### config.mk
export PLATFORM = asap7
export DESIGN_NAME = mdio_master
export DESIGN_NICKNAME = d
export VERILOG_FILES = /design/src/rtl/mdio_master.sv
export SDC_FILE = /design/constraint.sdc
export NUM_CORES = 1
export LEC_CHECK = 0
export ABC_CLOCK_PERIOD_IN_PS = 630
export BUFFER_PORTS_ARGS = -buffer_cell BUFx2_ASAP7_75t_R
export CORE_UTILIZATION = 55
export CORNER = TC
export DETAILED_ROUTE_END_ITERATION = 10
export PLACE_DENSITY = 0.76
export SYNTH_ARGS = -nofsm -noshare
export SYNTH_HDL_FRONTEND = slang
export SYNTH_SLANG_ARGS = --single-unit
### constraint.sdc
# times in ps, capacitances in fF
create_clock -name clk -period 630 [get_ports clk]
set_clock_uncertainty 10 [all_clocks]
set_input_delay 31.5 -clock clk [delete_from_list [all_inputs] [get_ports clk]]
set_output_delay 31.5 -clock clk [all_outputs]
set_load 5 [all_outputs]
### src/rtl/mdio_master.sv
// Clause-22 MDIO initiator: serialises one read/write frame per accepted
// request and returns a single-cycle response. The pad tristate lives in the parent.
module mdio_master #(
  parameter int CLK_DIV = 20,
  parameter int PRE_LEN = 32
) (
  input  logic        clk,
  input  logic        rstn,
  input  logic        req_vld,
  output logic        req_ack,
  input  logic        req_wr,
  input  logic [4:0]  req_phy,
  input  logic [4:0]  req_reg,
  input  logic [15:0] req_wdat,
  output logic        rsp_vld,
  output logic [15:0] rsp_dat,
  output logic        rsp_err,
  output logic        busy,
  output logic        mdc,
  output logic        mdio_o,
  output logic        mdio_oe,
  input  logic        mdio_i
);

  localparam int N     = PRE_LEN + 32;
  localparam int DIV_W = $clog2(CLK_DIV);
  localparam int BIT_W = $clog2(N);

  typedef enum logic [2:0] {
    S_IDLE, S_PRE, S_HDR, S_TA, S_DATA, S_DONE
  } state_t;

  state_t            r_state, w_state_nxt;
  logic [DIV_W-1:0]  r_div;
  logic [BIT_W-1:0]  r_bit, w_nxt_bit;
  logic              r_mdc, r_mdio_o, r_mdio_oe, r_wr, r_err;
  logic              r_rsp_vld, r_rsp_err;
  logic [15:0]       r_rdat, r_rsp_dat;
  logic [N-2:0]      r_frame;
  logic [N-1:0]      w_frame_load;
  logic              w_accept, w_framing, w_wrap, w_rise, w_bit_end, w_last;

  // Handshake: a request transfers in the cycle req_vld && req_ack; req_ack is
  // high only in IDLE, so requests presented while a frame runs are ignored.
  assign w_accept  = req_vld && (r_state == S_IDLE);
  assign w_framing = r_state inside {S_PRE, S_HDR, S_TA, S_DATA};
  assign w_wrap    = (r_div == DIV_W'(CLK_DIV - 1));
  assign w_rise    = w_framing && w_wrap && !r_mdc;
  assign w_bit_end = w_framing && w_wrap && r_mdc;
  assign w_last    = (r_bit == BIT_W'(N - 1));
  assign w_nxt_bit = r_bit + BIT_W'(1);

  // Read frames carry ones in TA/DATA; the pad is released there anyway.
  assign w_frame_load = {{PRE_LEN{1'b1}}, 2'b01, (req_wr ? 2'b01 : 2'b10),
                         req_phy, req_reg, (req_wr ? 2'b10 : 2'b11),
                         (req_wr ? req_wdat : 16'hFFFF)};

  always_comb begin
    w_state_nxt = r_state;
    case (r_state)
      S_IDLE: if (req_vld) w_state_nxt = S_PRE;
      S_PRE, S_HDR, S_TA, S_DATA: begin
        if (w_bit_end) begin
          if (w_last)                                  w_state_nxt = S_DONE;
          else if (w_nxt_bit < BIT_W'(PRE_LEN))        w_state_nxt = S_PRE;
          else if (w_nxt_bit < BIT_W'(PRE_LEN + 14))   w_state_nxt = S_HDR;
          else if (w_nxt_bit < BIT_W'(PRE_LEN + 16))   w_state_nxt = S_TA;
          else                                         w_state_nxt = S_DATA;
        end
      end
      S_DONE:  w_state_nxt = S_IDLE;
      default: w_state_nxt = S_IDLE;
    endcase
  end

  always_ff @(posedge clk) begin
    if (!rstn) begin
      r_state   <= S_IDLE;
      r_div     <= '0;
      r_bit     <= '0;
      r_mdc     <= 1'b0;
      r_mdio_o  <= 1'b1;
      r_mdio_oe <= 1'b0;
      r_frame   <= '1;
      r_wr      <= 1'b0;
      r_err     <= 1'b0;
      r_rdat    <= '0;
      r_rsp_vld <= 1'b0;
      r_rsp_dat <= '0;
      r_rsp_err <= 1'b0;
    end else begin
      r_state   <= w_state_nxt;
      r_rsp_vld <= 1'b0;
      if (w_accept) begin
        r_div     <= '0;
        r_bit     <= '0;
        r_mdc     <= 1'b0;
        r_frame   <= w_frame_load[N-2:0];
        r_mdio_o  <= w_frame_load[N-1];
        r_mdio_oe <= 1'b1;
        r_wr      <= req_wr;
        r_err     <= 1'b0;
        r_rdat    <= '0;
      end else if (w_framing) begin
        if (w_wrap) begin
          r_div <= '0;
          r_mdc <= !r_mdc;
        end else begin
          r_div <= r_div + DIV_W'(1);
        end
        // mdio_i is captured on the cycle where mdc goes high.
        if (w_rise && (r_state == S_TA) && (r_bit == BIT_W'(PRE_LEN + 15)))
          r_err <= mdio_i;
        if (w_rise && (r_state == S_DATA))
          r_rdat <= {r_rdat[14:0], mdio_i};
        if (w_bit_end) begin
          if (w_last) begin
            r_mdio_o  <= 1'b1;
            r_mdio_oe <= 1'b0;
            r_rsp_vld <= 1'b1;
            r_rsp_dat <= r_wr ? 16'h0000 : r_rdat;
            r_rsp_err <= !r_wr && r_err;
          end else begin
            r_bit     <= w_nxt_bit;
            r_frame   <= {r_frame[N-3:0], 1'b1};
            r_mdio_o  <= r_frame[N-2];
            r_mdio_oe <= r_wr || (w_nxt_bit < BIT_W'(PRE_LEN + 14));
          end
        end
      end
    end
  end

  assign req_ack = w_accept;
  assign rsp_vld = r_rsp_vld;
  assign rsp_dat = r_rsp_dat;
  assign rsp_err = r_rsp_err;
  assign busy    = w_framing;
  assign mdc     = r_mdc;
  assign mdio_o  = r_mdio_o;
  assign mdio_oe = r_mdio_oe;

endmodule

==> metrics.yaml, run 1 <==
worst_setup_path:
  crit_fanout: 30
  critPathLaunchType: "register"
  crit_type: "reg2reg"
  worstSetupEndpointType: "register"
  required_ps: 695
  arrival_ps: 489
clocking:
  insertion_delay_ps: 82
  cts-root-buf: "BUFx4"
  clock_sinks: 116
  cts_buffers: 17
  clkTransAtPathRegs_ps: 13
  cts_setup_buffers: 0
  tritoncts: "done"
  htree_levels: 4
  clockBufferDepth: 2
detailed_routing:
  drtIter0Drc: 207
  dr.pass1.iters: 4
  routedWlPerCell_um: 1.648
  vias: 5328
  vias_per_cell: 6.822
  drc: 0
  totalWireLength_mm: 1.287
  drt.antenna.violating_nets: 0
power_and_ir_drop:
  p_sw_share_pct: 21.23
  power_per_cell_area_nw_per_um2: 5896
  power_frac_clock_pct: 50.4
  intPower_mw: 0.4117
  peakVddDrop_mv: 1.997
  combPwrFrac_pct: 6.1
  p_sw_mw: 0.1110
  p_leak_nw: 82.59
  pwr-share-seq_pct: 43.5
timing:
  finalSetupViolations: 0
  finalCriticalPeriod_ps: 424.4
  worstMarginPinSlew_ps: 266.5
  rsz0062_at_grt: "no"
  fin_tns_setup_ps: 0
  fin_crit_sh_pct: 67.37
  drv_slew: 0
  maxSlewHeadroom_pct: 16.71
  setup_slack_ps: 205.6
  fmax_mhz: 2356
  finalHoldViolations: 0
yosys:
  synthXorXnorAreaFrac_pct: 1.228
  synth_seq_cells: 116
  synth_top_area_share_pct: 42.51
  synth.most_common_cell: "DFFHQNx1"
  seq_area_frac_synth_pct: 42.51
  avgSynthCellArea_um2: 0.1255
  synth_fa_ha_area_share_pct: 0
  synth_compound_area_share_pct: 18.40
  synthDistinctLibCells: 34
  synth_common_cells: "DFFHQNx1 (116), NAND2x1 (88), INVx1 (79)"
  synth_top_flop_cell: "DFFHQNx1"
  syn_nets: 665
  synth_comb_area_leader: "simple AND/OR/NAND/NOR gates"
  syn_inst: 634
  yosys.area.top_type: "DFFHQNx1"
  async_flop_share_pct: 0
  synth-simple-area-share_pct: 27.15
  yosysWarningCount: 1
  synth_area_leaders: "DFFHQNx1 (43%), NAND2x1 (9.7%), AO21x1 (6.9%)"
  netlist_area_um2: 79.58
floorplanning:
  num_io_pins: 54
  core_area_um2: 142.4
  fp.dieH_um: 14.03
  die_x_um: 14.03
  num_rows: 44
  dieArea_um2: 196.8
  start_util_pct: 55.88
grt:
  grt_pass1_wl_mm: 2.156
  gr-total-overflow: 0
  grt_pass1_vias: 5090
  grt_max_degree: 64
  grt_use_total_pct: 8.231
min_path:
  min_path_type: "in2reg"
placed_design:
  gp_congestion: 0.5393
  dp_hpwl_um: 806.9
  pre_cts_ws_ps: 212.0
  port_buffers: 53
job:
  max_cap_violations: 0
run_status:
  outcome: "completed"
layout:
  diodes: 0
  nets: 711
  drive_gt1_share_pct: 27.71
  area_growth_syn_to_layout_pct: 11.43
  num-fill-cells: 736
power by group through the flow:
stage | logic [mW] | clock network (mW) | registers, mW
floorplan | 0.0282 | 0 | 0.232
global placement | 0.0294 | 0 | 0.234
detailed placement | 0.0297 | 0 | 0.234
CTS | 0.0316 | 0.265 | 0.228
global route | 0.0336 | 0.273 | 0.228
finish | 0.0320 | 0.263 | 0.228
cell families (layout without fill, tap and decap cells):
group,count (synthesis),count (layout)
buffers and inverters,133,192
xor gates and xnor gates,6,6
DFF,116,116
AOI/OAI and AO/OA,142,142
and+or+nand+nor,237,237
worst max-delay path, stage by stage, from the launching register on:
cell and delay (ps):
DFFHQNx1 78, OR5x1 69, NOR2x1 26, AND4x1 131
BUFx3 57, NOR2x1 13, OA21x2 25
flip-flops by register name (all words and copies together) (netlist names):
signal and count:
r_wr 1, mdio_o 1, rsp_dat 16, mdc 1
r_rdat 16, mdio_oe 1, rsp_err 1, r_bit 6
r_state 3, r_err 1, r_frame 63, rsp_vld 1
r_div 5
per-stage QoR:
step           util (%)  std cells  area, µm²  hold WS (ps)  power (mW)
2_1_floorplan         -        634      79.58         40.90      0.2604
3_3_place_gp      57.30        729      81.60         54.62      0.2631
3_5_place_dp      57.30        729      81.60         55.13      0.2634
4_1_cts           62.16        779      88.53       0.07137      0.5247
5_1_grt           62.26        781      88.68        0.3296      0.5339
6_report          62.26        781      88.68         2.136      0.5228
metal layers:
metal  vias to the layer above  GRT usage (%)  wire length, µm
M1                        2201              -                -
M2                        2838          18.61              529
M3                         237          15.76              611
M4                          52          2.826              102
M5                           0          3.098               43
M6                           0              0                0
M7                           -              0                0
layout make-up:
type                    count  area, µm²  share of cell area [%]
clock buffers              28      5.322                   6.001
clock inverters             4     0.2916                  0.3288
inverters                  80      3.514                   3.963
multi-input cells         385      37.22                   41.98
flip-flops and latches    116      33.83                   38.15
well taps                  88      2.566                   2.894
repair buffers             80      5.934                   6.692
cell usage in the layout (no fill, tap or decap), types with 11 or more instances in the layout:
| cell | instances |
|---|---|
| AND3x1 | 49 |
| BUFx2 | 75 |
| AO21x1 | 63 |
| BUFx10 | 21 |
| NAND2x1 | 88 |
| OA21x2 | 25 |
| INVx1 | 79 |
| OR3x1 | 11 |
| DFFHQNx1 | 116 |
| AND4x1 | 21 |
| OA211x2 | 33 |
| NOR2x1 | 39 |
final timing paths:
| check | start | end | slack, ps | depth (start not counted) |
|---|---|---|---|---|
| setup / recovery | r_bit[1] | rsp_dat[12] | 206 | 6 |
| hold / removal | req_phy[3] | r_frame[26] | 2 | 4 |
| setup reg to reg | r_bit[1] | rsp_dat[12] | 206 | 6 |
| hold reg to reg | r_frame[27] | r_frame[27] | 55 | 2 |
what timing repair did:
action	4_1_cts	5_1_grt
gates resized for setup	0	0
endpoints found under the hold margin	14	2
hold buffers	18	2
Power figures use the tool's default switching activity.
==> run 2: changes to the inputs <==
- ABC_AREA: not set -> 1
- ABC_CLOCK_PERIOD_IN_PS: 630 -> 410
- clock period: 630 -> 410 ps (I/O delays scaled with it)
==> metrics.yaml, run 2 <==
worst_setup_path:
  worstSetupEndpointType: "output port"
  reg2reg_to: "r_frame[57]"
  r2r_start: "r_state[0]"
  cpMaxStageDelayCell: "DFFHQNx1"
  r2r_cells: 7  # +1
  regToRegSetupSlack_ps: 71  # -135 ps
  crit_fanout: 15  # -50%
  critPathLaunchType: "register"
  cp_num_buf_inv: 3  # +2
  worst_path_dominant_cell_family: "buffers and inverters"
  path_cells: "NAND2x2, NOR2x1, NAND2x1, INVx1, BUFx3, BUFx2"
  required_ps: 380  # -315 ps
  cp_slowest_stage_delay_ps: 68  # -63 ps
  arrival_ps: 331  # -158 ps
  crit_type: "reg2out"
power_and_ir_drop:
  p_leak_nw: 89.26  # +8.1%
  power_per_cell_area_nw_per_um2: 12300  # +110%
  peakVddDrop_mv: 4.408  # +120%
  power_mw: 1.262  # +140%
floorplanning:
  core_area_um2: 150.9  # +6.0%
  num_io_pins: 54  # unchanged
  num_rows: 45  # +2.3%
  fp.dieH_um: 14.49  # +3.3%
  start_util_pct: 56.83  # +0.95 points
  dieArea_um2: 209.9  # +6.7%
  die_x_um: 14.49  # +3.3%
layout:
  final_cell_area_um2: 102.6  # +16%
  final_cell_mix: "BUFx2 (136), INVx1 (130), AOI21x1 (123)"
  instances_no_fill: 926  # +19%
  final_common_cell: "BUFx2"
  regMostFlops: "r_frame"
  area_growth_syn_to_layout_pct: 19.64
  nets: 854  # +20%
  largest_reg_flops: 63  # unchanged
  drive_gt1_share_pct: 27.87  # +0.17 points
  diodes: 0  # unchanged
timing:
  finalCriticalPeriod_ps: 362.0
  fin_crit_sh_pct: 88.28
  worst_hold_slack_ps: 1.469  # -0.6660 ps
  finalSetupViolations: 0  # unchanged
  maxSlewHeadroom_pct: 33.75  # +17 points
  finalHoldViolations: 0  # unchanged
  fmax_mhz: 2763
  worstMarginPinSlew_ps: 212.0  # -54.51 ps
  fin_tns_setup_ps: 0  # unchanged
  drv_slew: 0  # unchanged
  rsz0062_at_grt: "no"
grt:
  gr-total-overflow: 0  # unchanged
  busiest_layer: "M3"
  m3_usage_pct: 18.96  # +3.2 points
  grt_pass1_wl_mm: 2.448  # +14%
  grt_use_m2_pct: 17.97  # -0.64 points
  use_m4_pct: 3.320  # +0.49 points
  grt_pass1_vias: 5651  # +11%
  grt_max_degree: 50  # -22%
  grt_use_total_pct: 8.863  # +0.63 points
min_path:
  whs_path_depth: 7  # +3
  min_path_type: "in2reg"
  whs_endpoint: "r_frame[4]"
  hold_path.startpoint: "req_wdat[4]"
detailed_routing:
  routedWlPerCell_um: 1.505  # -8.6%
  vias_per_cell: 6.152  # -9.8%
  dr.pass1.iters: 3  # -1
  drt.antenna.violating_nets: 0  # unchanged
  totalWireLength_mm: 1.394  # +8.3%
  drc: 0  # unchanged
  vias: 5697  # +6.9%
  drtIter0Drc: 66  # -68%
yosys:
  synth_top_area_share_pct: 39.44  # -3.1 points
  synth_common_cells: "INVx1 (132), AOI21x1 (123), DFFHQNx1 (116)"
  synthDistinctLibCells: 28  # -18%
  synth_seq_cells: 116  # unchanged
  synth.most_common_cell: "INVx1"
  synth_top_flop_cell: "DFFHQNx1"
  synth_area_leaders: "DFFHQNx1 (39%), AOI21x1 (17%), NAND2x1 (10%)"
  netlist_area_um2: 85.76  # +7.8%
  yosys.area.top_type: "DFFHQNx1"
  syn_inst: 694  # +9.5%
  yosysWarningCount: 1  # unchanged
  async_flop_share_pct: 0  # unchanged
  seq_area_frac_synth_pct: 39.44  # -3.1 points
  avgSynthCellArea_um2: 0.1236  # -1.5%
  syn_nets: 725  # +9.0%
job:
  max_cap_violations: 0  # unchanged
clocking:
  htree_levels: 4  # unchanged
  insertion_delay_ps: 83  # +2 ps
  clkTransAtPathRegs_ps: 14  # about the same
  cts-root-buf: "BUFx4"
  clockBufferDepth: 2  # unchanged
  post_cts_resized: 0  # unchanged
  tritoncts: "done"
  clock_sinks: 116  # unchanged
  cts_buffers: 17  # unchanged
placed_design:
  dpl.cell_count: 814  # +12%
  dp_hpwl_um: 919.8  # +14%
  dpl_cell_area_um2: 90.78  # +11%
  gp_congestion: 0.5588  # +3.6%
  port_buffers: 53  # unchanged
run_status:
  outcome: "completed"
run 2: timing repair:
action                                 CTS  global route
setup buffers                            0             0
hold buffers                            79             1
endpoints found under the hold margin   36             1
run 2: cell type report:
cell class / instances / area (µm²)
timing repair buffer: 148 / 11.24
tap: 90 / 2.624
sequential: 116 / 33.83
inverter: 133 / 5.861
clock inverter: 3 / 0.2187
multi-input combinational: 407 / 43.05
clock buffer: 29 / 5.774
fill: 738 / 48.30
run 2: stage by stage:
stage / utilization, % / setup slack (ps)
2_1_floorplan: - / 70.22
3_3_place_gp: 60.15 / 80.12
3_5_place_dp: 60.15 / 71.48
4_1_cts: 67.94 / 49.72
5_1_grt: 67.99 / 36.45
6_report: 67.99 / 48.04
run 2: tightest hold or removal path, stage by stage:
cell and delay (ps):
BUFx2 15, BUFx2 17, BUFx2 17, INVx1 9, AOI21x1 11, AOI21x1 10
NAND2x1 8
run 2: logic make-up after synthesis:
| family | synth area share (%) |
|---|---|
| simple gates | 21.47 |
| compound gates | 27.42 |
| xor+xnor | 1.309 |
| buf+inv | 10.35 |
| flops | 39.44 |
run 2: report_power, final:
part	switching (mW)	internal (mW)	total, mW	leakage, nW
sequential	0.0359	0.410	0.446	25.2
combinational	0.244	0.141	0.385	55.3
clock	0.140	0.291	0.431	8.77
total	0.420	0.842	1.26	89.3
run 2: layer usage:
metal	part of all wire (%)	vias to the layer above	wire (µm)
M3	54	182	748
M5	2.8	0	39
M6	0	0	0
M4	5.8	40	81
M1	-	2421	-
M2	38	3054	525
M7	0	-	0
run 2: worst max path at each step:
| stage | end | slack (ps) | start | cells past startpoint |
|---|---|---|---|---|
| floorplan | r_frame[0] | 70 | r_state[0] | 8 |
| global placement | r_frame[10] | 80 | r_state[0] | 8 |
| detailed placement | r_frame[10] | 71 | r_state[0] | 8 |
| CTS | req_ack | 50 | r_state[0] | 6 |
| global route | req_ack | 36 | r_state[0] | 6 |
| finish | req_ack | 48 | r_state[0] | 6 |
==> run 3: changes to the inputs <==
- BUFFER_PORTS_ARGS: -buffer_cell BUFx2_ASAP7_75t_R -> not set
- DONT_BUFFER_PORTS: not set -> 1
- PLACE_DENSITY: 0.76 -> 0.73
- SETUP_SLACK_MARGIN: not set -> 10.0
==> metrics.yaml, run 3 (synthesis gave the netlist of run 2 again) <==
floorplanning:
  num_rows: 45  # unchanged
  core_area_um2: 150.9  # unchanged
  fp.dieH_um: 14.49  # unchanged
  dieArea_um2: 209.9  # unchanged
  num_io_pins: 54  # unchanged
  die_x_um: 14.49  # unchanged
  start_util_pct: 56.83  # unchanged
grt:
  use_m4_pct: 3.338  # +0.019 points
  grt_max_degree: 40  # -20%
  grt_pass1_wl_mm: 2.505  # +2.3%
  m3_usage_pct: 19.02  # +0.058 points
  busiest_layer: "M3"
  grt_use_m2_pct: 18.38  # +0.42 points
  grt_use_total_pct: 9.007  # +0.14 points
  grt_pass1_vias: 5678  # +0.48%
  gr-total-overflow: 0  # unchanged
detailed_routing:
  vias_per_cell: 6.236  # +1.4%
  wl_m4_um: 104  # +28%
  vias: 5731  # +0.60%
  dr.pass1.iters: 4  # +1
  drt.antenna.violating_nets: 0  # unchanged
  drc: 0  # unchanged
  routedWlPerCell_um: 1.571  # +4.4%
  totalWireLength_mm: 1.444  # +3.6%
  m2_length_um: 535  # +1.9%
  wl_m3_um: 758  # +1.3%
  drtIter0Drc: 122  # +85%
timing:
  rsz0062_at_grt: "no"
  fin_tns_setup_ps: 0  # unchanged
  drv_slew: 0  # unchanged
  fmax_mhz: 2626  # -4.9%
  finalCriticalPeriod_ps: 380.7  # +18.78 ps
  worstMarginPinSlew_ps: 220.2  # +8.224 ps
  finalSetupViolations: 0  # unchanged
  finalHoldViolations: 0  # unchanged
  fin_crit_sh_pct: 92.86  # +4.6 points
  maxSlewHeadroom_pct: 31.18  # -2.6 points
power_and_ir_drop:
  combPwrFrac_pct: 32.8  # +2.3 points
  pwr-share-seq_pct: 33.7  # -1.6 points
  power_frac_clock_pct: 33.5  # -0.7 points
  power_per_cell_area_nw_per_um2: 12930  # +5.2%
  power_mw: 1.324  # +4.9%
  peakVddDrop_mv: 3.776  # -14%
  p_sw_mw: 0.4359  # +3.8%
  p_leak_nw: 89.42  # +0.18%
  p_sw_share_pct: 32.91  # -0.37 points
  intPower_mw: 0.8884  # +5.5%
run_status:
  outcome: "completed"
clocking:
  cts_buffers: 17  # unchanged
  htree_levels: 4  # unchanged
  clkTransAtPathRegs_ps: 14  # about the same
  clockBufferDepth: 2  # unchanged
  post_cts_resized: 0  # unchanged
  clock_sinks: 116  # unchanged
  tritoncts: "done"
  cts-root-buf: "BUFx4"
  insertion_delay_ps: 82  # about the same
worst_setup_path:
  cp_common_cell: "BUFx2"
  crit_fanout: 27  # +12
  crit_type: "reg2reg"
  reg2reg_to: "r_frame[20]"
  worstSetupEndpointType: "register"
  required_ps: 477  # +97 ps
  critPathLaunchType: "register"
  worst_path_dominant_cell_family: "simple AND/OR/NAND/NOR gates"
  cp_num_buf_inv: 3  # unchanged
  r2r_cells: 9  # +2
  regToRegSetupSlack_ps: 29  # -41 ps
  r2r_start: "r_state[0]"
  arrival_ps: 447  # +116 ps
  cpMaxStageDelayCell: "DFFHQNx1"
  cp_slowest_stage_delay_ps: 67  # about the same
  path_cells: "NAND2x2, XOR2x2, NAND3x2, NOR2x2, BUFx6f, AOI21x1, BUFx2, OAI21x1, BUFx2"
placed_design:
  gp_congestion: 0.5240  # -6.2%
  dp_hpwl_um: 910.3  # -1.0%
  port_buffers: 0  # -100%
layout:
  regMostFlops: "r_frame"
  area_growth_syn_to_layout_pct: 19.40
  drive_gt1_share_pct: 27.26  # -0.61 points
  diodes: 0  # unchanged
  num-fill-cells: 707  # -4.2%
  final-seq-area_um2: 33.83  # unchanged
  largest_reg_flops: 63  # unchanged
  nets: 847  # -0.82%
  final_cell_mix: "INVx1 (130), BUFx2 (127), AOI21x1 (123)"
  multi_input_area_um2: 43.05  # unchanged
  final_common_cell: "INVx1"
job:
  max_cap_violations: 0  # unchanged
min_path:
  hold_path.startpoint: "req_wdat[15]"
  whs_endpoint: "r_frame[15]"
  whs_path_depth: 7  # unchanged
  min_path_type: "in2reg"
## run 3: cell types whose count changed in the layout (fill, tap and decap cells not counted)
cell    delta
BUFx10     +5
INVx3      -1
BUFx4f     -3
BUFx6f     +2
BUFx24     -1
BUFx2      -9
## run 3: worst max-delay path by stage
stage          startpoint     endpoint  slack [ps]  cells after the start
2_1_floorplan  r_state[0]   r_frame[0]          70                      8
3_3_place_gp   r_state[0]  r_frame[10]          65                      8
3_5_place_dp   r_state[0]  r_frame[15]          60                      8
4_1_cts        r_state[0]  r_frame[19]          32                      9
5_1_grt        r_state[0]  r_frame[20]          15                      9
6_report       r_state[0]  r_frame[20]          29                      9
## run 3: cell type report
type                       instances  area share [%]
clock buffer                      30           5.866
clock inverter                     2          0.1424
inverter                         133           5.724
multi-input combinational        407           42.05
sequential                       116           33.03
tap                               90           2.563
timing repair buffer             141           10.62
## run 3: routing by layer
metal,part of all wire (%),up-vias
M7,0,-
M6,0,0
M5,3.3,0
M4,7.2,55
M3,52,209
M2,37,3060
M1,-,2407
## run 3: worst reg2reg max path, stage by stage, from the launching register on
cell and delay, ps:
DFFHQNx1 67, NAND2x2 34, XOR2x2 56, NAND3x2 39, NOR2x2 43, BUFx6f 50, AOI21x1 22, BUFx2 22
OAI21x1 10, BUFx2 22
## run 3: through the flow
step                instances  util [%]  setup WS [ps]  cell area (µm²)  hold WS (ps)
floorplan                 694         -          70.22            85.76         11.37
global placement          763     57.79          65.05            87.20         13.20
detailed placement        763     57.79          59.87            87.20         13.40
CTS                       918     67.81          31.56            102.3       0.02068
global route              919     67.86          15.49            102.4         2.104
finish                    919     67.86          29.26            102.4         4.486
## run 3: power by group through the flow
stage                     Sequential [mW]  Clock [mW]  Combinational, mW
after floorplan                     0.444           0              0.335
after global placement              0.455           0              0.352
after detailed placement            0.456           0              0.358
after CTS                           0.446       0.447              0.430
after global routing                0.449       0.457              0.455
final                               0.447       0.443              0.435
## run 3: timing repair
action                                  CTS  global route
endpoints found under the hold margin    46             1
endpoints found under the setup margin    0             0
setup buffers                             0             0
hold buffers                            123             1
